`src/rtl/hazard_scoreboard.sv`:
```
// Per-register scoreboard beside decode: tracks cycles until each pending result reaches
// the register file, and derives decode stall, operand forwarding selects and a stall counter.
module hazard_scoreboard #(
  parameter int unsigned NUM_REGS    = 8,
  parameter int unsigned ADDR_W      = 3,
  parameter int unsigned LAT_W       = 3,
  parameter int unsigned SEC_REG     = 1,
  parameter bit          FWD_EN      = 1'b1,
  parameter int unsigned STALL_CNT_W = 16
) (
  input  logic                   clk_i,
  input  logic                   rst_i,
  input  logic                   issue_valid_i,
  input  logic [ADDR_W-1:0]      rs1_addr_i,
  input  logic [ADDR_W-1:0]      rs2_addr_i,
  input  logic                   rs1_used_i,
  input  logic                   rs2_used_i,
  input  logic [ADDR_W-1:0]      rd_addr_i,
  input  logic                   rd_write_i,
  input  logic                   rd2_write_i,
  input  logic [LAT_W-1:0]       lat_i,
  input  logic                   flush_i,
  output logic                   stall_o,
  output logic                   issue_fire_o,
  output logic [1:0]             fwd_a_o,
  output logic [1:0]             fwd_b_o,
  output logic [NUM_REGS-1:0]    busy_mask_o,
  output logic                   idle_o,
  output logic [STALL_CNT_W-1:0] stall_cnt_o
);

  localparam logic [LAT_W-1:0] LAT_MAX = LAT_W'((2 ** LAT_W) - 2);

  logic [LAT_W-1:0]       cnt_q [NUM_REGS];
  logic [LAT_W-1:0]       cnt_d [NUM_REGS];
  logic [STALL_CNT_W-1:0] stall_cnt_q;
  logic [STALL_CNT_W-1:0] stall_cnt_d;

  logic [LAT_W-1:0] lat_norm;
  logic [LAT_W-1:0] cnt_new;
  logic [LAT_W-1:0] c_rs1, c_rs2, c_rd, c_sec;
  logic [2:0]       eval_a, eval_b;
  logic             waw_haz, stall_raw, fire_raw;

  // {hazard, fwd} for one source given the remaining count of its register
  function automatic logic [2:0] src_eval(input logic used, input logic [LAT_W-1:0] c);
    logic       haz;
    logic [1:0] fwd;
    haz = 1'b0;
    fwd = 2'b00;
    if (used) begin
      if (c >= LAT_W'(3)) begin
        haz = 1'b1;
      end else if (c != '0) begin
        if (FWD_EN) fwd = (c == LAT_W'(1)) ? 2'b10 : 2'b01;
        else        haz = 1'b1;
      end
    end
    return {haz, fwd};
  endfunction

  always_comb begin
    lat_norm = lat_i;
    if (lat_i == '0)      lat_norm = LAT_W'(1);
    else if (lat_i == '1) lat_norm = LAT_MAX;
    cnt_new = lat_norm + LAT_W'(1);

    // Out-of-range addresses match no entry and read as idle
    c_rs1 = '0;
    c_rs2 = '0;
    c_rd  = '0;
    c_sec = '0;
    for (int unsigned r = 0; r < NUM_REGS; r++) begin
      if (rs1_addr_i == ADDR_W'(r)) c_rs1 = cnt_q[r];
      if (rs2_addr_i == ADDR_W'(r)) c_rs2 = cnt_q[r];
      if (rd_addr_i == ADDR_W'(r))  c_rd  = cnt_q[r];
      if (r == SEC_REG)             c_sec = cnt_q[r];
    end

    eval_a    = src_eval(rs1_used_i, c_rs1);
    eval_b    = src_eval(rs2_used_i, c_rs2);
    waw_haz   = (rd_write_i && (c_rd > cnt_new)) || (rd2_write_i && (c_sec > cnt_new));
    stall_raw = issue_valid_i && (eval_a[2] || eval_b[2] || waw_haz);
    fire_raw  = issue_valid_i && !stall_raw && !flush_i;

    stall_o      = !rst_i && stall_raw;
    issue_fire_o = !rst_i && fire_raw;
    fwd_a_o      = rst_i ? 2'b00 : eval_a[1:0];
    fwd_b_o      = rst_i ? 2'b00 : eval_b[1:0];

    // Issue write takes priority over the per-cycle decrement
    for (int unsigned r = 0; r < NUM_REGS; r++) begin
      cnt_d[r] = (cnt_q[r] != '0) ? cnt_q[r] - LAT_W'(1) : '0;
      if (fire_raw && rd_write_i && (rd_addr_i == ADDR_W'(r))) cnt_d[r] = cnt_new;
      if (fire_raw && rd2_write_i && (r == SEC_REG))           cnt_d[r] = cnt_new;
      busy_mask_o[r] = !rst_i && (cnt_q[r] != '0);
    end
    idle_o = (busy_mask_o == '0);

    stall_cnt_d = stall_cnt_q;
    if (stall_raw && !(&stall_cnt_q)) stall_cnt_d = stall_cnt_q + STALL_CNT_W'(1);
    stall_cnt_o = stall_cnt_q;
  end

  always_ff @(posedge clk_i) begin
    if (rst_i) begin
      for (int unsigned r = 0; r < NUM_REGS; r++) cnt_q[r] <= '0;
      stall_cnt_q <= '0;
    end else begin
      for (int unsigned r = 0; r < NUM_REGS; r++) cnt_q[r] <= cnt_d[r];
      stall_cnt_q <= stall_cnt_d;
    end
  end

endmodule
```
`config.mk`:
```
export PLATFORM = asap7
export DESIGN_NAME = hazard_scoreboard
export DESIGN_NICKNAME = d
export VERILOG_FILES = /design/src/rtl/hazard_scoreboard.sv
export SDC_FILE = /design/constraint.sdc
export NUM_CORES = 1
export LEC_CHECK = 0
export ABC_AREA = 1
export BUFFER_PORTS_ARGS = -buffer_cell BUFx4_ASAP7_75t_R
export CORE_MARGIN = 1.2
export CORE_UTILIZATION = 30
export CORNER = WC
export CTS_CLUSTER_DIAMETER = 8
export DETAILED_ROUTE_END_ITERATION = 7
export HOLD_SLACK_MARGIN = 2.0
export MAX_ROUTING_LAYER = M5
export PLACE_DENSITY = 0.57
export SLEW_MARGIN = 20
export SYNTH_ARGS = -nofsm -noshare
export SYNTH_HDL_FRONTEND = slang
export SYNTH_SLANG_ARGS = --single-unit
export TNS_END_PERCENT = 10
```
`constraint.sdc`:
```
# times in ps, capacitances in fF
create_clock -name clk_i -period 1770 [get_ports clk_i]
set_input_delay 442.5 -clock clk_i [delete_from_list [all_inputs] [get_ports clk_i]]
set_output_delay 442.5 -clock clk_i [all_outputs]
set_load 1 [all_outputs]
```
==> reports/results.txt, run 1 <==
Crit path time final: 1352 ps
DP Area: 74.7 µm²
Relative slew slack: 27.5%
Share of layout cells above drive strength 1: 22.6%
Cell Rows: 56
Mean Syn Cell Area: 0.119 µm²
Post-Route WL: 1590 µm
Synth Flop Type: DFFHQNx1
Starting Density: 30.7%
H-tree depth reported by CTS: 2
GRT Residual Overflow: 0
Crit path cell chain: BUFx4, INVx4, NAND3x1, INVx1, NOR2x1, NAND2x1, NOR2x2, AOI21x1, AOI21x1, NAND2x1, NOR2x2, NOR2x2, AND2x2, BUFx4
First-pass GRT wire length: 2500 µm
Share of the synthesized area in the top cell type: 16.4%
Cts repair resizes: 0
Final period util: 76.4%
CTS Hold Bufs: 0
Synth top area cells: DFFHQNx1 (16%), NAND3x1 (14%), NOR2x1 (9.7%)
CTS tree: done
CTS clk-pin slew, worst paths: 42 ps
Area growth syn-to-layout: 6.98%
Setup_tns: 0 ps
Warnings, synthesis: 1
Main combinational cell family by area after synthesis: simple AND/OR/NAND/NOR gates
Critical Path AT: 910 ps
Simple-Gate Fraction of Synth Area: 43.7%
Top-count cell post-synth: NOR2x1
FFs w/ async S/R, synth: 0%
Root Driver: BUFx4
DRC: 0
Number of routed nets with antenna violations: 0
All-Layer GR Usage: 7.98%
WP data required: 1328 ps
PwrDens: 729 nW/µm²
DRT Pass-1 Iters: 4
Critical Path End Type: primary output
Deepest clock path buffer count: 2
Post-synthesis xor/xnor area fraction: 3.15%
Number of diodes: 0
Clock Latency Late Sink: 86 ps
Slew @ Worst Pin: 232 ps
Vias in the first global route: 4557
Post-synth top area cell: DFFHQNx1
Synthesized instance count: 599
Hold WC Path Type: flip-flop to flip-flop
Commonest cells post-synth: NOR2x1 (79), NAND2x1 (66), INVx1 (65)
TritonCTS buffer count: 5
HPWL Detailed: 1280 µm
Register area share after synthesis: 16.4%
Nets@finish: 642
Number of I/O port buffers: 50
Clock sink count: 40
Core Region: 232 µm²
Clock skew: 6.77 ps
Largest net degree at the start of global routing: 32
Delay-heaviest family, CP: simple AND/OR/NAND/NOR gates
Fill cells: 1133
CP Buf/Inv Count: 4
Pre-CTS setup slack: 428 ps
Post-CTS setup buffers: 0
IO Pins: 51
Yosys cell types: 35
#FFs+latches synth: 40
Die footprint: 317 µm²
Adder-cell share of the synthesized area: 0.184%
Die extent in y: 17.8 µm
Most used cell, CP: NOR2x2
Endpoints failing setup: 0
CP max FO: 17
DRT iter0 DRCs: 85
Pleak: 974 nW
Status: finished, final reports clean
Avg Vias per Cell: 6.75
Finished Cell Area: 76.2 µm²
Max cap viols: 0
Routed wire per std cell: 2.17 µm
Final max-slew violation count: 0
Slowest CP cell: BUFx4
F_max: 740 MHz
Post-synth net total: 619
Routability Congestion: 0.644
Vias: 4960
Worst vdd ir: 0.291 mV
Max incr delay on CP: 62 ps
Final WS setup: 418 ps
Post-synthesis compound-gate area fraction: 23.9%
RSZ-0062 raised after global routing: false
DIE WIDTH: 17.8 µm
Setup crit start kind: primary input
Final Hold Viols: 0
Post-Syn Area: 71.2 µm²
Crit Path Class: primary input to primary output
## cell type report
| cell class | instances | area, µm² | share of cell area [%] |
|---|---|---|---|
| Sequential cell | 40 | 11.7 | 15.3 |
| Timing Repair Buffer | 52 | 5.25 | 6.89 |
| Clock buffer | 8 | 1.50 | 1.97 |
| Tap cell | 112 | 3.27 | 4.29 |
| Inverter | 82 | 4.02 | 5.28 |
| Multi-Input combinational cell | 441 | 50.5 | 66.3 |
## cell usage in the layout (no fill, tap or decap), types with 5 or more instances in the layout
cell / Yosys / final
NAND2x2: 6 / 6
NOR2x1: 79 / 79
NAND3x1: 61 / 61
BUFx4: 0 / 55
XOR2x2: 14 / 14
NAND2x1: 66 / 66
OA21x2: 5 / 5
INVx3: 5 / 5
INVx2: 9 / 10
NOR2x2: 14 / 14
OAI22x1: 9 / 9
INVx1: 65 / 64
DFFHQNx1: 40 / 40
AOI21x1: 51 / 51
NOR3x1: 6 / 6
AND2x2: 15 / 15
OAI21x1: 44 / 44
AO21x1: 27 / 27
AND3x1: 11 / 11
AOI22x1: 12 / 12
## metrics by stage
stage	hold slack (ps)	std cells	power [mW]	utilization, %
floorplan	93.8	599	0.0337	-
global placement	98.8	727	0.0347	32.2
detailed placement	97.2	727	0.0347	32.2
CTS	97.8	735	0.0559	32.9
global route	102	735	0.0571	32.9
finish	97.7	735	0.0555	32.9
## flip-flops by register name, indices dropped and copies added, names as in the netlist
name         flops
stall_cnt_o     16
cnt_q           24
## where the power goes
part	leakage, nW	internal (mW)	switching [mW]
Sequential	101	0.0212	0.000338
Combinational	843	0.00323	0.00806
Clock	29.9	0.0137	0.00808
## tightest hold or removal path: stages (launching register included)
cell and delay (ps):
DFFHQNx1 82, AO21x1 28, AOI21x1 13
## final timing paths
kind,startpoint,endpoint,slack [ps],cells past startpoint
max,rs2_addr_i[2],stall_o,418,14
min,stall_cnt_o[9]$_SDFFE_PP0P_,stall_cnt_o[9]$_SDFFE_PP0P_,98,2
max reg2reg,cnt_q[1][8]$_SDFF_PP0_,stall_cnt_o[15]$_SDFFE_PP0P_,1087,13
min reg2reg,stall_cnt_o[9]$_SDFFE_PP0P_,stall_cnt_o[9]$_SDFFE_PP0P_,98,2
## cells by family after synthesis
kind of cell / count (synthesis)
xor gates and xnor gates: 14
AOI/OAI and AO/OA: 148
and+or+nand+nor: 278
adders and majority gates: 1
DFF: 40
buffers and inverters: 118
## per-layer routing
layer	global-route usage, %	wire length (µm)	share of wire, %
M2	16.1	748	47
M3	10.9	710	45
M4	2.01	112	7.0
M5	0.933	22	1.4
M6	-	0	0
M7	-	0	0
Power figures use the tool's default switching activity.
==> run 2, diff against run 1 <==
--- a/config.mk
+++ b/config.mk
@@ -14,7 +14,7 @@
 export DETAILED_ROUTE_END_ITERATION = 7
 export HOLD_SLACK_MARGIN = 2.0
 export MAX_ROUTING_LAYER = M5
-export PLACE_DENSITY = 0.57
+export PLACE_DENSITY = 0.59
 export SLEW_MARGIN = 20
 export SYNTH_ARGS = -nofsm -noshare
 export SYNTH_HDL_FRONTEND = slang
==> constraint.sdc (replaced) <==
# times in ps, capacitances in fF
create_clock -name clk_i -period 1185 [get_ports clk_i]
set_input_delay 296.25 -clock clk_i [delete_from_list [all_inputs] [get_ports clk_i]]
set_output_delay 296.25 -clock clk_i [all_outputs]
set_load 1 [all_outputs]
==> run 2 against run 1 <==
Net effect:
- first-iteration DRC count up 69%
- hold slack got worse by 0.14 ps
- via count shrank 0.24%
- clock-buffer cell count fell by 2
- die area unchanged
- critical path depth unchanged
- global-route usage decreased by 0.18 points
- final cell count did not move
- wire length is 1.8% lower
==> reports/results.txt, run 2 (same netlist as run 1, synthesis figures left out) <==
Pre-CTS setup slack: 134 ps (-294 ps)
CTS tree: done
Clock skew: 7.18 ps (+0.405 ps)
Crit Path Class: primary input to primary output
CTS Hold Bufs: 0 (unchanged)
Slowest CP cell: BUFx4
Reg2reg setup slack: 492 ps (-595 ps)
H-tree depth reported by CTS: 2 (unchanged)
Crit path cell chain: BUFx4, INVx4, NAND3x1, INVx1, NOR2x1, NAND2x1, NOR2x2, AOI21x1, AOI21x1, NAND2x1, NOR2x2, NOR2x2, AND2x2, BUFx4
Final Hold Viols: 0 (unchanged)
All-Layer GR Usage: 7.79% (-0.18 points)
PwrDens: 998 nW/µm² (+37%)
Worst vdd ir: 0.465 mV (+60%)
Hold path cells: 2 (unchanged)
Core Region: 232 µm² (unchanged)
Final max-slew violation count: 0 (unchanged)
DRT Pass-1 Iters: 3 (-1)
CP max FO: 17 (unchanged)
Final WS setup: 135 ps (-282 ps)
Cell Rows: 56 (unchanged)
Post-Route WL: 1570 µm (-1.8%)
DRT iter0 DRCs: 144 (+69%)
Most frequent cells in the layout: NOR2x1 (79), NAND2x1 (66), INVx1 (64)
Delay-heaviest family, CP: simple AND/OR/NAND/NOR gates
DIE WIDTH: 17.8 µm (unchanged)
Most used cell, CP: NOR2x2
Nets@finish: 642 (unchanged)
CTS clk-pin slew, worst paths: 43 ps (about the same)
Share of layout cells above drive strength 1: 22.6% (unchanged)
Largest net degree at the start of global routing: 35 (+9.4%)
Total chip power: 0.0757 mW (+36%)
Cts repair resizes: 0 (unchanged)
Root Driver: BUFx4
Setup_tns: 0 ps (unchanged)
Reg2reg path depth: 13 (unchanged)
P_sw: 0.0249 mW (+51%)
IO Pins: 51 (unchanged)
Vias in the first global route: 4540 (-0.37%)
Hold path start: stall_cnt_o[9]$_SDFFE_PP0P_
Worst Hold Endpoint: stall_cnt_o[9]$_SDFFE_PP0P_
Critical Path AT: 753 ps (-156 ps)
WP data required: 889 ps (-439 ps)
Slew @ Worst Pin: 240 ps (+8.39 ps)
Status: finished, final reports clean
HPWL Detailed: 1250 µm (-2.8%)
Final period util: 88.6%
Clk pwr share: 34.0% (-5.2 points)
Routability Congestion: 0.651 (+0.98%)
Endpoints failing setup: 0 (unchanged)
CP Buf/Inv Count: 4 (unchanged)
Die extent in y: 17.8 µm (unchanged)
Clock sink count: 40 (unchanged)
Setup crit start kind: primary input
Commonest non-fill, non-tap cell in the layout: NOR2x1
GRT Residual Overflow: 0 (unchanged)
RSZ-0062 raised after global routing: false
Starting Density: 30.7% (unchanged)
DRC: 0 (unchanged)
Share of power burned in registers: 42.6% (+3.6 points)
Avg Vias per Cell: 6.73 (-0.24%)
Final core occ: 32.7% (-0.16 points)
RR Endpoint: stall_cnt_o[15]$_SDFFE_PP0P_
Critical Path End Type: primary output
TritonCTS buffer count: 5 (unchanged)
Combinational share of power: 23.3% (+1.5 points)
Dpl cells: 727 (unchanged)
F_max: 953 MHz
Number of diodes: 0 (unchanged)
First-pass GRT wire length: 2430 µm (-2.8%)
Hold WC Path Type: flip-flop to flip-flop
Pleak: 965 nW (-0.88%)
Die footprint: 317 µm² (unchanged)
Max cap viols: 0 (unchanged)
Area growth syn-to-layout: 6.47%
Number of I/O port buffers: 50 (unchanged)
Top reg by flops: cnt_q
Worst reg2reg path startpoint: cnt_q[0][5]$_SDFF_PP0_
Number of routed nets with antenna violations: 0 (unchanged)
Relative slew slack: 24.9% (-2.6 points)
Max incr delay on CP: 63 ps (about the same)
Max reg flops: 24 (unchanged)
Routed wire per std cell: 2.13 µm (-1.8%)
Crit path time final: 1050 ps
Power Internal: 0.0499 mW (+31%)
Clock Latency Late Sink: 87 ps (about the same)
Vias: 4948 (-0.24%)
Sw frac: 32.8% (+3.2 points)
Deepest clock path buffer count: 2 (unchanged)
Post-CTS setup buffers: 0 (unchanged)
Final non-filler cell total: 735 (unchanged)
-- run 2: power by group through the flow --
stage,Combinational [mW],Sequential [mW],Clock (mW)
finish,0.0177,0.0323,0.0258
floorplan,0.0164,0.0335,0
global route,0.0185,0.0323,0.0271
detailed placement,0.0177,0.0336,0
CTS,0.0178,0.0323,0.0262
global placement,0.0178,0.0336,0
-- run 2: worst max-delay path by stage --
stage                              from       to  slack [ps]  cells past startpoint
after floorplan           rs2_addr_i[2]  stall_o         186                     14
after global placement    rs2_addr_i[2]  stall_o         133                     14
after detailed placement  rs2_addr_i[2]  stall_o         134                     14
after CTS                 rs2_addr_i[2]  stall_o         132                     14
after global routing      rs2_addr_i[2]  stall_o         111                     14
final                     rs2_addr_i[2]  stall_o         135                     14
-- run 2: layer usage --
layer  global-route usage (%)  up-vias  routed length, µm
M4                       1.38       31                 78
M3                       11.7      174                754
M7                          -        -                  0
M6                          -        0                  0
M1                          -     1999                  -
M5                       1.30        0                 41
M2                       14.7     2744                691
-- run 2: cell type report --
type | instances | area (µm²)
timing repair buffer | 52 | 5.25
multi-input combinational | 441 | 50.5
tap | 112 | 3.27
clock buffer | 6 | 0.948
clock inverter | 2 | 0.190
sequential | 40 | 11.7
inverter | 82 | 4.02
fill | 1122 | 156
-- run 2: worst register-to-register path, stage delays in order, from the launching register on --
cell	delay [ps]
DFFHQNx1	116
INVx1	99
AOI22x1	46
NAND2x1	29
NOR2x1	32
AOI21x1	25
NAND2x1	19
NAND2x1	34
NOR2x2	34
NOR2x2	20
BUFx2	115
INVx1	46
OA21x2	44
NOR2x1	14
-- run 2: metrics by stage --
step / hold slack [ps] / area (µm²)
floorplan: 93.8 / 71.2
global placement: 97.5 / 74.7
detailed placement: 98.0 / 74.7
CTS: 98.4 / 75.8
global route: 103 / 75.8
finish: 97.6 / 75.8
==> run 3, diff against run 2 <==
--- a/config.mk
+++ b/config.mk
@@ -5,7 +5,6 @@
 export SDC_FILE = /design/constraint.sdc
 export NUM_CORES = 1
 export LEC_CHECK = 0
-export ABC_AREA = 1
 export BUFFER_PORTS_ARGS = -buffer_cell BUFx4_ASAP7_75t_R
 export CORE_MARGIN = 1.2
 export CORE_UTILIZATION = 30
==> run 3 against run 2 <==
Net effect:
- utilization up 1.8 points
- critical path depth down 3
- hold slack got worse by 12 ps
- sequential power about the same
- clock-buffer cell count up 1
- non-clock buffer count decreased by 1
- clock power down 22%
- critical path type unchanged
- critical endpoint is now issue_fire_o
- largest cell class unchanged
- largest power group unchanged
==> reports/results.txt, run 3 <==
Post-synthesis compound-gate area fraction: 30.5% (+6.6 points)
Fill cells: 814 (-27%)
Critical Path End Type: primary output
Reg2reg path depth: 9 (-4)
TritonCTS buffer count: 5 (unchanged)
Area growth syn-to-layout: 11.9%
#FFs+latches synth: 40 (unchanged)
Cell Rows: 47 (-16%)
PwrDens: 1190 nW/µm² (+20%)
Relative slew slack: 41.5% (+17 points)
Number of I/O port buffers: 50 (unchanged)
Most frequent cells in the layout: INVx1 (57), BUFx4 (55), DFFHQNx1 (40)
CP Buf/Inv Count: 4 (unchanged)
RSZ-0062 raised after global routing: false
Area of the multi-input gates: 34.0 µm² (-33%)
Main combinational cell family by area after synthesis: simple AND/OR/NAND/NOR gates
Endpoints failing setup: 0 (unchanged)
Max cap viols: 0 (unchanged)
Synthesized instance count: 454 (-24%)
Root Driver: BUFx4
DRC: 0 (unchanged)
WP data required: 889 ps (about the same)
Nets@finish: 500 (-22%)
CTS clk-pin slew, worst paths: 35 ps (-8 ps)
Delay-heaviest family, CP: simple AND/OR/NAND/NOR gates
Slowest CP cell: OA211x2
Simple-Gate Fraction of Synth Area: 35.6% (-8.1 points)
Synth top area cells: DFFHQNx1 (23%), OR3x1 (6.5%), AND3x1 (5.2%)
Post-CTS setup buffers: 0 (unchanged)
Avg Vias per Cell: 7.77 (+15%)
M4 WL post-DR: 114 µm (+46%)
Worst Hold Endpoint: stall_cnt_o[13]$_SDFFE_PP0P_
Clock sink count: 40 (unchanged)
Share of the synthesized area in the top cell type: 23.0% (+6.6 points)
Setup crit start kind: primary input
Routability Congestion: 0.657 (+0.98%)
Die extent in y: 15.4 µm (-13%)
Yosys cell types: 43 (+23%)
Hold WC Path Type: flip-flop to flip-flop
Share of layout cells above drive strength 1: 29.6% (+7.0 points)
Register area share after synthesis: 23.0% (+6.6 points)
GRT Residual Overflow: 0 (unchanged)
Largest net degree at the start of global routing: 34 (-2.9%)
Post-synthesis xor/xnor area fraction: 0.345% (-2.8 points)
Final period util: 91.9% (+3.4 points)
Top-count cell post-synth: INVx1
DR WL M3: 644 µm (-15%)
Max incr delay on CP: 61 ps (-2 ps)
Pleak: 805 nW (-17%)
Post-Route WL: 1370 µm (-13%)
Reg area: 11.7 µm² (unchanged)
Vias in the first global route: 3904 (-14%)
Warnings, synthesis: 1 (unchanged)
Commonest cells post-synth: INVx1 (57), DFFHQNx1 (40), OR3x1 (38)
Top reg by flops: cnt_q
M2 Wirelength: 571 µm (-17%)
Final max-slew violation count: 0 (unchanged)
H-tree depth reported by CTS: 2 (unchanged)
CTS tree: done
DRT iter0 DRCs: 135 (-6.3%)
CTS Hold Bufs: 0 (unchanged)
Core Region: 164 µm² (-29%)
Slew @ Worst Pin: 187 ps (-53.1 ps)
Commonest non-fill, non-tap cell in the layout: INVx1
F_max: 918 MHz (-3.7%)
Adder-cell share of the synthesized area: 0.517% (+0.33 points)
Number of diodes: 0 (unchanged)
HPWL Detailed: 1020 µm (-18%)
Critical Path AT: 793 ps (+40 ps)
CP max FO: 14 (-3)
Post-synth net total: 474 (-23%)
Total chip power: 0.0679 mW (-10%)
Clock Latency Late Sink: 84 ps (-3 ps)
Post-synth top area cell: DFFHQNx1
Number of routed nets with antenna violations: 0 (unchanged)
Mean Syn Cell Area: 0.112 µm² (-6.0%)
Crit path cell chain: BUFx4, INVx1, AND2x2, OA33x2, OA211x2, OR3x1, OA21x2, AND3x1, NAND2x1, INVx1, BUFx4
RR Endpoint: stall_cnt_o[12]$_SDFFE_PP0P_
FFs w/ async S/R, synth: 0% (unchanged)
Worst vdd ir: 0.374 mV (-20%)
Starting Density: 30.9% (+0.15 points)
Die footprint: 237 µm² (-25%)
Vias: 4461 (-9.8%)
Final Hold Viols: 0 (unchanged)
Status: finished, final reports clean
Setup_tns: 0 ps (unchanged)
Synth Flop Type: DFFHQNx1
Routed wire per std cell: 2.38 µm (+12%)
All-Layer GR Usage: 8.71% (+0.92 points)
DIE WIDTH: 15.4 µm (-13%)
Hold path start: stall_cnt_o[13]$_SDFFE_PP0P_
Worst reg2reg path startpoint: stall_cnt_o[1]$_SDFFE_PP0P_
Max reg flops: 24 (unchanged)
IO Pins: 51 (unchanged)
Deepest clock path buffer count: 2 (unchanged)
Post-Syn Area: 50.8 µm² (-29%)
Crit path time final: 1089 ps (+39.9 ps)
Clock skew: 7.01 ps (-0.168 ps)
Cts repair resizes: 0 (unchanged)
DRT Pass-1 Iters: 4 (+1)
Hold path cells: 1 (-1)
First-pass GRT wire length: 2090 µm (-14%)
Reg2reg setup slack: 515 ps (+23 ps)
Crit Path Class: primary input to primary output
run 3: power breakdown:
group / switching, mW / internal [mW] / leakage [nW]
sequential: 0.000753 / 0.0318 / 101
combinational: 0.00870 / 0.00573 / 691
clock: 0.0108 / 0.00939 / 13.4
run 3: worst reg2reg max path, stage delays in order (launching register included):
cell      delay (ps)
DFFHQNx1         110
OR5x2            101
OR3x2             70
OR2x2             48
OR4x2             88
OR3x1             63
NAND2x1           22
AO21x2            62
OR4x2             52
AND3x1            37
run 3: layout make-up:
type	count	share of cell area, %
inverters	57	4.39
well taps	94	4.82
repair buffers	51	9.11
clock buffers	7	1.39
flip-flops and latches	40	20.5
multi-input cells	325	59.8
run 3: worst max path at each step:
stage	from	end	slack, ps	cells after the start
2_1_floorplan	rd_addr_i[0]	issue_fire_o	202	10
3_3_place_gp	rd_addr_i[2]	issue_fire_o	108	11
3_5_place_dp	rd_addr_i[2]	issue_fire_o	103	11
4_1_cts	rd_addr_i[2]	issue_fire_o	100	11
5_1_grt	rd_addr_i[2]	issue_fire_o	77	11
6_report	rd_addr_i[2]	issue_fire_o	96	11
run 3: stage by stage:
| stage | hold slack (ps) | cells | cell area, µm² | setup WS, ps | util, % |
|---|---|---|---|---|---|
| final | 85.6 | 574 | 56.8 | 95.6 | 34.6 |
| after detailed placement | 85.9 | 567 | 56.0 | 103 | 34.1 |
| after floorplan | 80.0 | 454 | 50.8 | 202 | - |
| after global placement | 83.6 | 567 | 56.0 | 108 | 34.1 |
| after global routing | 88.0 | 574 | 56.8 | 76.7 | 34.6 |
| after CTS | 86.1 | 574 | 56.8 | 100 | 34.6 |
run 3: routing by layer:
layer | vias to the layer above | share of wire [%] | track usage (%)
M7 | - | 0 | -
M6 | 0 | 0 | -
M5 | 0 | 2.6 | 1.40
M4 | 39 | 8.3 | 1.93
M3 | 296 | 47 | 13.1
M2 | 2422 | 42 | 16.1
M1 | 1704 | - | -
run 3: cell families after synthesis:
logic type | after synthesis
AND/OR/NAND/NOR | 190
AO/OA/AOI/OAI | 132
XOR/XNOR | 1
flip-flops | 40
adder cells (fa/ha/maj) | 2
buffers and inverters | 89
